===== src/rtl/mini_src_ctrl_seq.sv =====
// Mini SRC control-step sequencer: T0-T7 step counter plus HALT, opcode decode into per-step controls.
// Optional macro BRANCH_EN enables decoding of the branch opcode (10011).
module mini_src_ctrl_seq #(
    parameter int unsigned MEM_WAIT_MAX = 15
) (
    input  logic        clk,
    input  logic        clear,
    input  logic [31:0] ir,
    input  logic        mem_rdy,
    input  logic        con_ff,
    input  logic        stop,
    output logic        run,
    output logic        err,
    output logic [2:0]  step,
    output logic        PCout,
    output logic        IncPC,
    output logic        PCin,
    output logic        MARin,
    output logic        Zin,
    output logic        Zlowout,
    output logic        Yin,
    output logic        Cout,
    output logic        MDRin,
    output logic        MDRout,
    output logic        Read,
    output logic        Write,
    output logic        IRin,
    output logic        CONin,
    output logic        Gra,
    output logic        Grb,
    output logic        Grc,
    output logic        Rin,
    output logic        Rout,
    output logic        BAout,
    output logic [4:0]  alu_op
);

    typedef enum logic [3:0] {
        S_T0, S_T1, S_T2, S_T3, S_T4, S_T5, S_T6, S_T7, S_HALT
    } state_t;

    localparam logic [3:0] WAIT_MAX = 4'(MEM_WAIT_MAX);

    state_t     state_q, state_d;
    logic [3:0] wait_q, wait_d;
    logic       err_q, err_d;

    logic [4:0] opcode;
    logic       is_alu, is_imm, is_ldi, is_ld, is_st, is_halt, is_br;
    logic       mem_step;
    logic       unused_ir;

    assign opcode    = ir[31:27];
    assign unused_ir = ^ir[26:0];
    assign is_alu    = (opcode >= 5'b00011) && (opcode <= 5'b01011);
    assign is_imm    = (opcode >= 5'b01100) && (opcode <= 5'b01110);
    assign is_ldi    = (opcode == 5'b00001);
    assign is_ld     = (opcode == 5'b00000);
    assign is_st     = (opcode == 5'b00010);
    assign is_halt   = (opcode == 5'b11011);
`ifdef BRANCH_EN
    assign is_br     = (opcode == 5'b10011);
`else
    assign is_br     = 1'b0;
`endif

    // Steps that wait on mem_rdy; the wait counter only advances inside these.
    assign mem_step = (state_q == S_T1) ||
                      (state_q == S_T6 && is_ld) ||
                      (state_q == S_T7 && is_st);

    always_comb begin
        state_d = state_q;
        wait_d  = 4'd0;
        err_d   = err_q;
        case (state_q)
            S_T0:   state_d = S_T1;
            S_T1:   state_d = S_T2;
            S_T2:   state_d = S_T3;
            S_T3: begin
                if (is_halt)
                    state_d = S_HALT;
                else if (is_alu || is_imm || is_ldi || is_ld || is_st || is_br)
                    state_d = S_T4;
                else
                    state_d = stop ? S_HALT : S_T0;
            end
            S_T4:   state_d = S_T5;
            S_T5:   state_d = (is_ld || is_st || is_br) ? S_T6 : (stop ? S_HALT : S_T0);
            S_T6:   state_d = (is_ld || is_st) ? S_T7 : (stop ? S_HALT : S_T0);
            S_T7:   state_d = stop ? S_HALT : S_T0;
            S_HALT: state_d = S_HALT;
            default: state_d = S_T0;
        endcase
        // A memory step holds until mem_rdy; a full wait budget without it is fatal.
        if (mem_step && !mem_rdy) begin
            if (wait_q >= WAIT_MAX) begin
                state_d = S_HALT;
                err_d   = 1'b1;
            end else begin
                state_d = state_q;
                wait_d  = wait_q + 4'd1;
            end
        end
    end

    always_ff @(posedge clk or posedge clear) begin
        if (clear) begin
            state_q <= S_T0;
            wait_q  <= 4'd0;
            err_q   <= 1'b0;
        end else begin
            state_q <= state_d;
            wait_q  <= wait_d;
            err_q   <= err_d;
        end
    end

    assign run  = (state_q != S_HALT);
    assign err  = err_q;
    assign step = (state_q == S_HALT) ? 3'd0 : state_q[2:0];

    always_comb begin
        {PCout, IncPC, PCin, MARin, Zin, Zlowout, Yin, Cout} = 8'd0;
        {MDRin, MDRout, Read, Write, IRin, CONin}             = 6'd0;
        {Gra, Grb, Grc, Rin, Rout, BAout}                      = 6'd0;
        alu_op = 5'd0;
        if (!clear && state_q != S_HALT) begin
            alu_op = 5'b00011;
            case (state_q)
                S_T0: {PCout, MARin, IncPC, Zin} = 4'b1111;
                S_T1: {Zlowout, PCin, Read, MDRin} = 4'b1111;
                S_T2: {MDRout, IRin} = 2'b11;
                S_T3: begin
                    if (is_alu || is_imm)             {Grb, Rout, Yin} = 3'b111;
                    else if (is_ldi || is_ld || is_st) {Grb, BAout, Yin} = 3'b111;
                    else if (is_br)                    {Gra, Rout, CONin} = 3'b111;
                end
                S_T4: begin
                    if (is_alu) begin
                        {Grc, Rout, Zin} = 3'b111;
                        alu_op = opcode;
                    end else if (is_imm) begin
                        {Cout, Zin} = 2'b11;
                        case (opcode)
                            5'b01101: alu_op = 5'b00101;
                            5'b01110: alu_op = 5'b00110;
                            default:  alu_op = 5'b00011;
                        endcase
                    end else if (is_ldi || is_ld || is_st) begin
                        {Cout, Zin} = 2'b11;
                    end else if (is_br) begin
                        {PCout, Yin} = 2'b11;
                    end
                end
                S_T5: begin
                    if (is_alu || is_imm || is_ldi) {Zlowout, Gra, Rin} = 3'b111;
                    else if (is_ld || is_st)         {Zlowout, MARin} = 2'b11;
                    else if (is_br)                  {Cout, Zin} = 2'b11;
                end
                S_T6: begin
                    if (is_ld)      {Read, MDRin} = 2'b11;
                    else if (is_st) {Gra, Rout, MDRin} = 3'b111;
                    else if (is_br) begin
                        Zlowout = 1'b1;
                        PCin    = con_ff;
                    end
                end
                S_T7: begin
                    if (is_ld)      {MDRout, Gra, Rin} = 3'b111;
                    else if (is_st) Write = 1'b1;
                end
                default: ;
            endcase
        end
    end

endmodule

===== config.mk =====
export PLATFORM = ihp-sg13g2
export DESIGN_NAME = mini_src_ctrl_seq
export DESIGN_NICKNAME = d
export VERILOG_FILES = /design/src/rtl/mini_src_ctrl_seq.sv
export SDC_FILE = /design/constraint.sdc
export NUM_CORES = 1
export LEC_CHECK = 0
export ABC_AREA = 1
export BUFFER_PORTS_ARGS = -buffer_cell sg13g2_buf_1
export CORE_AREA = 22 22 85 88
export DETAILED_ROUTE_END_ITERATION = 16
export DIE_AREA = 0 0 107 110
export PLACE_DENSITY = 0.75
export SYNTH_ARGS = -nofsm -noshare
export SYNTH_HDL_FRONTEND = slang
export SYNTH_SLANG_ARGS = --single-unit

===== constraint.sdc =====
create_clock -name clk -period 1.13 [get_ports clk]
set_input_delay 0.1695 -clock clk [delete_from_list [all_inputs] [get_ports clk]]
set_output_delay 0.1695 -clock clk [all_outputs]
set_load 0.02 [all_outputs]

==> results.yml, run 1 <==
outcome:
  violations: "negative setup slack"
  outcome: "complete, but fails checks"
logic_synthesis:
  yosysTopAreaCell: "dfrbpq_1"
  ys.flop_type: "dfrbpq_1"
  synth_seq_cells: 9
  synth_area_per_cell_um2: 10.0
  ys_warn_count: 1
  synthTopCellsByCount: "nand2_1, inv_1, nor2_1, nand3_1"
  yosys-top-cells-area: "dfrbpq_1, nand2_1, inv_1"
  synth_most_common_cell: "nand2_1"
  synth_area_um2: 1570
  synth_top_cell_area_share: 0.280
  synth_cell_types: 18
  synth_cells: 157
  yosysSeqAreaShare: 0.280
power:
  powerDensity_nw_per_um2: 744
  p_total_mw: 1.69
  vdd_drop_max_mv: 5.58
  p_leak_nw: 113
cells_and_area:
  area_growth_pct: 44.2
  final_cells: 229
  seq_area_um2: 448
  nets: 267
  n_antenna_cell: 0
  final.fill_count: 278
  layout-drive-gt1-share: 0.271
  design_area_um2: 2270
  multiInputGateArea_um2: 969
timing:
  slew-limit-headroom: 0.909
  finClkSkew_ns: 0.00378
  tightestPinTransition_ns: 0.228
  setup_ws_ns: -0.0745
  hold_violations: 0
  drv_slew: 0
  fin_crit_ns: 1.20
  fin_hold_ws_ns: 0.268
  setup_violations: 17
  clock.fmax_mhz: 830
  rsz0062_at_grt: "true"
  post-route-period-util: 1.07
  drv_fanout: 0
floorplan:
  dieHeight_um: 110
  tap_cells: 0
  start_util: 0.390
  dieArea_um2: 11800
  die_x_um: 107
  num_rows: 17
  io_pins: 67
  core_area_um2: 4040
worst_setup_path:
  cp-end-kind: "output port"
  crit_start: "state_q[0]"
  crit_arrival_ns: 1.03
  ff2ff_setup_slack_ns: 0.05
  r2r_cells: 9
  reg2reg_to: "state_q[3]"
  crit_fanout: 6
  cp-endpoint: "Gra"
  crit_path_start_kind: "register"
  r2r_start: "state_q[1]"
  worst-setup-path-type: "reg -> out"
  critPathRequiredTime_ns: 0.96
run:
  cap_violations: 0
route:
  via_per_inst: 4.95
  via_count: 1134
  dr.first_iter.drc_count: 34
  wl_metal3_um: 1820
  ant_nets: 0
  metal2Wirelength_um: 2470
  first_pass_iters: 4
  wl_per_cell_um: 19.0
  wl_metal4_um: 52
  totalWireLength_um: 4350
  remaining_drc_errors: 0
clock_tree:
  numClockSinks: 9
  cts_hold_buf: 0
  cts_tree: "built"
  clk_pin_slew_worst_paths_ns: 0.06
  numCtsBuffers: 3
  cts-root-buf: "buf_2"
  clk_path_buf_depth: 2
  clk_latency_ns: 0.15
  ctsHtreeMaxLevel: 1
min_path:
  worstHoldPathType: "in -> reg"
global_routing:
  track_usage: 0.0505
  grt.overflow.total: 0
  antenna_found_initial: 0
  grt_pass1_wl_um: 6760
  grt_max_degree: 9
  first_global_vias: 1153
placed_design:
  post-place-ws_ns: -0.0196
  port_buffers: 36
  dp_cells: 214
  routabilityCongestion: 0.549
  dp_hpwl_um: 3550
  placed_cell_area_um2: 2010
## how the worst min path moves through the flow
stage,startpoint,end,slack [ns],depth (start not counted)
floorplan,wait_q[0],wait_q[0],0.25,1
global placement,wait_q[0],wait_q[0],0.26,1
CTS,mem_rdy,state_q[0],0.27,4
finish,mem_rdy,state_q[0],0.27,4
global route,mem_rdy,state_q[0],0.29,4
detailed placement,wait_q[0],wait_q[0],0.26,1
## what timing repair did
item / 4_1_cts / 5_1_grt
gates resized for setup: 33 / 13
setup buffers: 3 / 8
endpoints found under the setup margin: 20 / 29
pin swaps: 11 / 11
## final cells by class
cell class              count  share of cell area
repair buffers             75               0.268
multi-input cells         106               0.427
tie cells                   2             0.00639
inverters                  33              0.0879
clock buffers               3              0.0120
clock inverters             1             0.00240
flip-flops and latches      9               0.197
## through the flow
step                setup TNS, ns   util
finish                     -0.524  0.562
detailed placement        -0.0591  0.497
global placement                0  0.497
global route                -2.13  0.562
floorplan                       0      -
CTS                        -0.277  0.532
## power by group
group | internal, mW | switching (mW)
combinational | 0.377 | 0.587
sequential | 0.549 | 0.0566
clock | 0.0553 | 0.0660
total | 0.981 | 0.709
## placed cells by master (no fill, tap or decap)
master    synthesis  layout
a21oi_1           8       8
and3_1            1       1
buf_1             8      51
buf_2             0      25
buf_4             0       1
buf_8             0       1
dfrbpq_1          9       5
dfrbpq_2          0       4
inv_1            31      25
inv_2             2       8
inv_4             0       1
nand2_1          34      29
nand2_2           2       7
nand2b_1          1       1
nand3_1          11      11
nand4_1           3       3
nor2_1           22      15
nor2_2            2       9
nor2b_2           1       1
nor3_1            9       5
nor3_2            0       4
nor4_1            3       2
nor4_2            0       1
o21ai_1           9       9
tielo             1       2
## registers in the layout, indices dropped and copies added, names as in the netlist
register  count
err           1
wait_q        4
state_q       4
## critical path, cell delays in order, from the launching register on
cell and delay [ns]:
dfrbpq_2 0.23, nor2_2 0.05, nand3_1 0.06, nand2_2 0.11
inv_4 0.05, nand4_1 0.18, nand3_1 0.09, buf_2 0.11
## cell families (layout without fill, tap and decap cells)
kind of cell           Yosys count  after routing  synth area share
and+or+nand+nor                 89             89             0.464
buffers and inverters           41            112             0.153
AOI/OAI and AO/OA               17             17            0.0979
DFF                              9              9             0.280
other                            1              2           0.00461
## metal layers
layer | part of all wire | vias to the layer above | GRT usage
Metal5 | 0 | - | 0
Metal4 | 0.012 | 0 | 0
Metal1 | - | 637 | -
Metal3 | 0.42 | 12 | 0.0790
Metal2 | 0.57 | 485 | 0.128
No activity file was read; power rests on OpenSTA's default activity.
==> run 2: changes to the inputs <==
--- a/config.mk
+++ b/config.mk
@@ -10,7 +10,9 @@
 export CORE_AREA = 22 22 85 88
 export DETAILED_ROUTE_END_ITERATION = 16
 export DIE_AREA = 0 0 107 110
+export HOLD_SLACK_MARGIN = 0.08
 export PLACE_DENSITY = 0.75
+export SKIP_LAST_GASP = 1
 export SYNTH_ARGS = -nofsm -noshare
 export SYNTH_HDL_FRONTEND = slang
 export SYNTH_SLANG_ARGS = --single-unit
==> results.yml, run 2 (synthesis results as in run 1) <==
outcome:
  outcome: "complete, but fails checks"
  violations: "negative setup slack"
route:
  ant_nets: 0
  first_pass_iters: 4
  via_per_inst: 4.99
  totalWireLength_um: 4330
  via_count: 1143
  dr.first_iter.drc_count: 39
  remaining_drc_errors: 0
  wl_per_cell_um: 18.9
timing:
  final.setup.tns_ns: -0.534
  drv_slew: 0
  fin_crit_ns: 1.21
  finClkSkew_ns: 0.00378
  fin_hold_ws_ns: 0.268
  slew-limit-headroom: 0.909
  hold_violations: 0
  post-route-period-util: 1.07
  tightestPinTransition_ns: 0.228
  rsz0062_at_grt: "true"
  setup_violations: 17
  setup_ws_ns: -0.0758
  drv_fanout: 0
  clock.fmax_mhz: 829
power:
  powerDensity_nw_per_um2: 744
  p_leak_nw: 113
  combPwrFrac: 0.569
  netSwitchingPower_mw: 0.706
  p_int_mw: 0.980
  p_total_mw: 1.69
  clkPwrFrac: 0.072
  switching_share: 0.419
  vdd_drop_max_mv: 5.56
  pwr-share-seq: 0.359
global_routing:
  antenna_found_initial: 0
  grt.overflow.total: 0
  grt_max_degree: 9
  first_global_vias: 1153
  grt_pass1_wl_um: 6760
  track_usage: 0.0505
placed_design:
  dp_hpwl_um: 3550
  routabilityCongestion: 0.549
  post-place-ws_ns: -0.0196
  port_buffers: 36
worst_setup_path:
  cp-end-kind: "output port"
  r2r_cells: 9
  reg2reg_to: "state_q[3]"
  critPathRequiredTime_ns: 0.96
  crit_fanout: 6
  worst-setup-path-type: "reg -> out"
  ff2ff_setup_slack_ns: 0.05
  crit_path_start_kind: "register"
  crit_start: "state_q[0]"
  crit_arrival_ns: 1.04
  r2r_start: "state_q[1]"
  cp-endpoint: "Gra"
floorplan:
  tap_cells: 0
  core_area_um2: 4040
  die_x_um: 107
  num_rows: 17
  io_pins: 67
  dieArea_um2: 11800
  start_util: 0.390
  dieHeight_um: 110
cells_and_area:
  nets: 267
  seq_area_um2: 448
  layout_common_cells: "buf_1, nand2_1, inv_1"
  layout-drive-gt1-share: 0.262
  n_antenna_cell: 0
  layout_commonest_cell: "buf_1"
  multiInputGateArea_um2: 965
  area_growth_pct: 43.9
  final.fill_count: 281
min_path:
  holdCritStartpoint: "mem_rdy"
  worstHoldPathType: "in -> reg"
clock_tree:
  numClockSinks: 9
  cts-root-buf: "buf_2"
  numCtsBuffers: 3
  ctsHtreeMaxLevel: 1
  cts_tree: "built"
  clk_latency_ns: 0.15
  cts_hold_buf: 0
  clk_pin_slew_worst_paths_ns: 0.06
  clk_path_buf_depth: 2
run:
  cap_violations: 0
-- run 2: cell types whose count changed in the layout (fill, tap and decap cells not counted) --
cell / change
nor2_2: -1
inv_2: -1
nor2_1: +1
inv_1: +1
-- run 2: metal layers --
metal / vias up / track usage / wire length, um
Metal5: - / 0 / 0
Metal3: 18 / 0.0790 / 1820
Metal2: 488 / 0.128 / 2440
Metal4: 0 / 0 / 70
Metal1: 637 / - / -
-- run 2: worst min path at each step --
stage          cells after the start          to  slack (ns)
2_1_floorplan                      1   wait_q[0]        0.25
3_3_place_gp                       1   wait_q[0]        0.26
3_5_place_dp                       1   wait_q[0]        0.26
4_1_cts                            4  state_q[0]        0.27
5_1_grt                            4  state_q[0]        0.29
6_report                           4  state_q[0]        0.27
-- run 2: cell type report --
cell class / instances / area share
inverters: 33 / 0.0873
tie cells: 2 / 0.00641
flip-flops and latches: 9 / 0.198
multi-input cells: 106 / 0.426
repair buffers: 75 / 0.268
clock inverters: 1 / 0.00240
clock buffers: 3 / 0.0120
-- run 2: power by group through the flow --
stage / clock network, mW / registers, mW / logic, mW
2_1_floorplan: 0 / 0.588 / 0.545
3_3_place_gp: 0 / 0.605 / 0.777
3_5_place_dp: 0 / 0.606 / 0.787
4_1_cts: 0.120 / 0.603 / 0.882
5_1_grt: 0.132 / 0.613 / 1.08
6_report: 0.121 / 0.605 / 0.960
-- run 2: stage by stage --
step,cell area [um^2],instances,utilization
6_report,2270,229,0.561
5_1_grt,2270,229,0.561
4_1_cts,2150,221,0.531
3_5_place_dp,2010,214,0.497
3_3_place_gp,2010,214,0.497
2_1_floorplan,1620,158,-
-- run 2: worst max-delay path: stages, from the launching register on --
cell      delay [ns]
dfrbpq_2        0.23
nor2_2          0.05
nand3_1         0.06
nand2_2         0.11
inv_4           0.05
nand4_1         0.18
nand3_1         0.09
buf_2           0.11
-- run 2: what timing repair did --
action | in CTS | in global routing
endpoints found under the setup margin | 20 | 29
setup buffers | 3 | 8
pin swaps | 11 | 11
resized for setup | 32 | 12
==> run 3: changes to the inputs <==
--- a/config.mk
+++ b/config.mk
@@ -7,11 +7,11 @@
 export LEC_CHECK = 0
 export ABC_AREA = 1
 export BUFFER_PORTS_ARGS = -buffer_cell sg13g2_buf_1
-export CORE_AREA = 22 22 85 88
+export CORE_MARGIN = 22
+export CORE_UTILIZATION = 40
 export DETAILED_ROUTE_END_ITERATION = 16
-export DIE_AREA = 0 0 107 110
 export HOLD_SLACK_MARGIN = 0.08
-export PLACE_DENSITY = 0.75
+export PLACE_DENSITY = 0.78
 export SKIP_LAST_GASP = 1
 export SYNTH_ARGS = -nofsm -noshare
 export SYNTH_HDL_FRONTEND = slang
==> constraint.sdc (replaced) <==
create_clock -name clk -period 1.05 [get_ports clk]
set_input_delay 0.1575 -clock clk [delete_from_list [all_inputs] [get_ports clk]]
set_output_delay 0.1575 -clock clk [all_outputs]
set_load 0.02 [all_outputs]
==> results.yml, run 3 (synthesis results as in run 1) <==
timing:
  fin_hold_ws_ns: 0.270
  finClkSkew_ns: 0.000528
  drv_fanout: 0
  hold_violations: 0
  setup_ws_ns: -0.207
  clock.fmax_mhz: 795
  slew-limit-headroom: 0.919
  rsz0062_at_grt: "true"
  fin_crit_ns: 1.26
  drv_slew: 0
  setup_violations: 32
  post-route-period-util: 1.20
  tightestPinTransition_ns: 0.202
floorplan:
  dieHeight_um: 107
  core_area_um2: 3770
  die_x_um: 107
  num_rows: 16
  tap_cells: 0
  start_util: 0.417
  dieArea_um2: 11400
  io_pins: 67
global_routing:
  antenna_found_initial: 0
  grt.overflow.total: 0
  grt_max_degree: 9
  first_global_vias: 1239
  track_usage: 0.0635
  grt_pass1_wl_um: 7820
worst_setup_path:
  critPathRequiredTime_ns: 0.89
  ff2ff_setup_slack_ns: -0.16
  crit_buf_inv: 4
  reg2reg_to: "state_q[2]"
  crit_family: "simple AND/OR/NAND/NOR gates"
  r2r_start: "state_q[2]"
  cp-end-kind: "output port"
  crit_fanout: 5
  cpMostUsedCell: "nand2_2"
  crit_path_start_kind: "register"
  r2r_cells: 11
  critical-path-slowest-cell: "dfrbpq_2"
  crit_arrival_ns: 1.10
  worst-setup-path-type: "reg -> out"
  max_stage_delay_ns: 0.22
  crit_chain: "nor2_2 -> nand3_1 -> nand2_2 -> buf_8 -> inv_8 -> buf_1 -> nand2_2 -> o21ai_1 -> buf_2"
power:
  p_leak_nw: 81.7
  powerDensity_nw_per_um2: 798
  combPwrFrac: 0.653
  vdd_drop_max_mv: 6.14
  clkPwrFrac: 0.057
  p_total_mw: 2.25
  netSwitchingPower_mw: 0.931
  pwr-share-seq: 0.290
  p_int_mw: 1.32
  switching_share: 0.414
cells_and_area:
  area_growth_pct: 79.1
  layout_common_cells: "buf_1, buf_2, nand2_1"
  final.fill_count: 184
  n_antenna_cell: 0
  layout_commonest_cell: "buf_1"
  final_util: 0.748
  nets: 299
  layout-drive-gt1-share: 0.383
  design_area_um2: 2820
placed_design:
  port_buffers: 36
  placed_cell_area_um2: 2170
  routabilityCongestion: 0.588
  dp_hpwl_um: 3830
min_path:
  hold_depth: 4
  holdCritStartpoint: "mem_rdy"
  worst_hold_path.endpoint: "state_q[0]"
  worstHoldPathType: "in -> reg"
outcome:
  violations: "negative setup slack"
  outcome: "complete, but fails checks"
route:
  dr.first_iter.drc_count: 89
  first_pass_iters: 4
  remaining_drc_errors: 0
  ant_nets: 0
  via_per_inst: 5.16
  wl_per_cell_um: 20.9
  via_count: 1347
  totalWireLength_um: 5450
clock_tree:
  cts_tree: "built"
  numCtsBuffers: 3
  ctsHtreeMaxLevel: 1
  clk_pin_slew_worst_paths_ns: 0.05
  cts_hold_buf: 0
  clk_path_buf_depth: 2
  cts-root-buf: "buf_2"
  numClockSinks: 9
  clk_latency_ns: 0.15
run:
  cap_violations: 0
## run 3: worst max path at each step
stage	depth (start not counted)	slack [ns]	end	from
global route	10	-0.29	Zlowout	state_q[2]
global placement	9	-0.09	Gra	ir[30]
CTS	8	-0.13	Zlowout	state_q[2]
detailed placement	9	-0.13	Gra	ir[30]
finish	9	-0.21	Zlowout	state_q[0]
floorplan	7	-0.05	Gra	state_q[1]
## run 3: layout make-up
type                       count  area [um^2]  area share
clock buffer                   3         27.2     0.00965
clock inverter                 1         5.44     0.00193
inverter                      33          216      0.0765
multi-input combinational    106         1060       0.376
sequential                     9          448       0.159
tie                            2         14.5     0.00514
timing repair buffer         107         1050       0.372
## run 3: metrics by stage
stage	std cells	TNS, ns	setup slack [ns]
finish	261	-4.36	-0.207
global route	261	-6.84	-0.293
CTS	252	-2.01	-0.128
detailed placement	235	-1.24	-0.131
global placement	235	-0.468	-0.0900
floorplan	158	-0.0475	-0.0475
## run 3: power by group through the flow
stage / logic, mW / registers [mW] / clock network, mW
finish: 1.47 / 0.652 / 0.128
global route: 1.59 / 0.658 / 0.151
CTS: 1.25 / 0.652 / 0.129
detailed placement: 0.933 / 0.646 / 0
global placement: 0.921 / 0.643 / 0
floorplan: 0.587 / 0.633 / 0
## run 3: worst min-delay path: stages
cell and delay, ns:
buf_1 0.05, inv_1 0.07, nand4_1 0.06, nand2_1 0.05
## run 3: routing by layer
metal,wire length [um],vias up,GRT usage
Metal5,0,-,0
Metal3,2160,61,0.0908
Metal1,-,701,-
Metal4,331,0,0
Metal2,2960,585,0.175
## run 3: timing repair
item                                    in CTS  in global routing
pin swaps                                   13                 18
setup buffers                               13                 15
endpoints found under the setup margin      31                 33
gates resized for setup                     66                 33
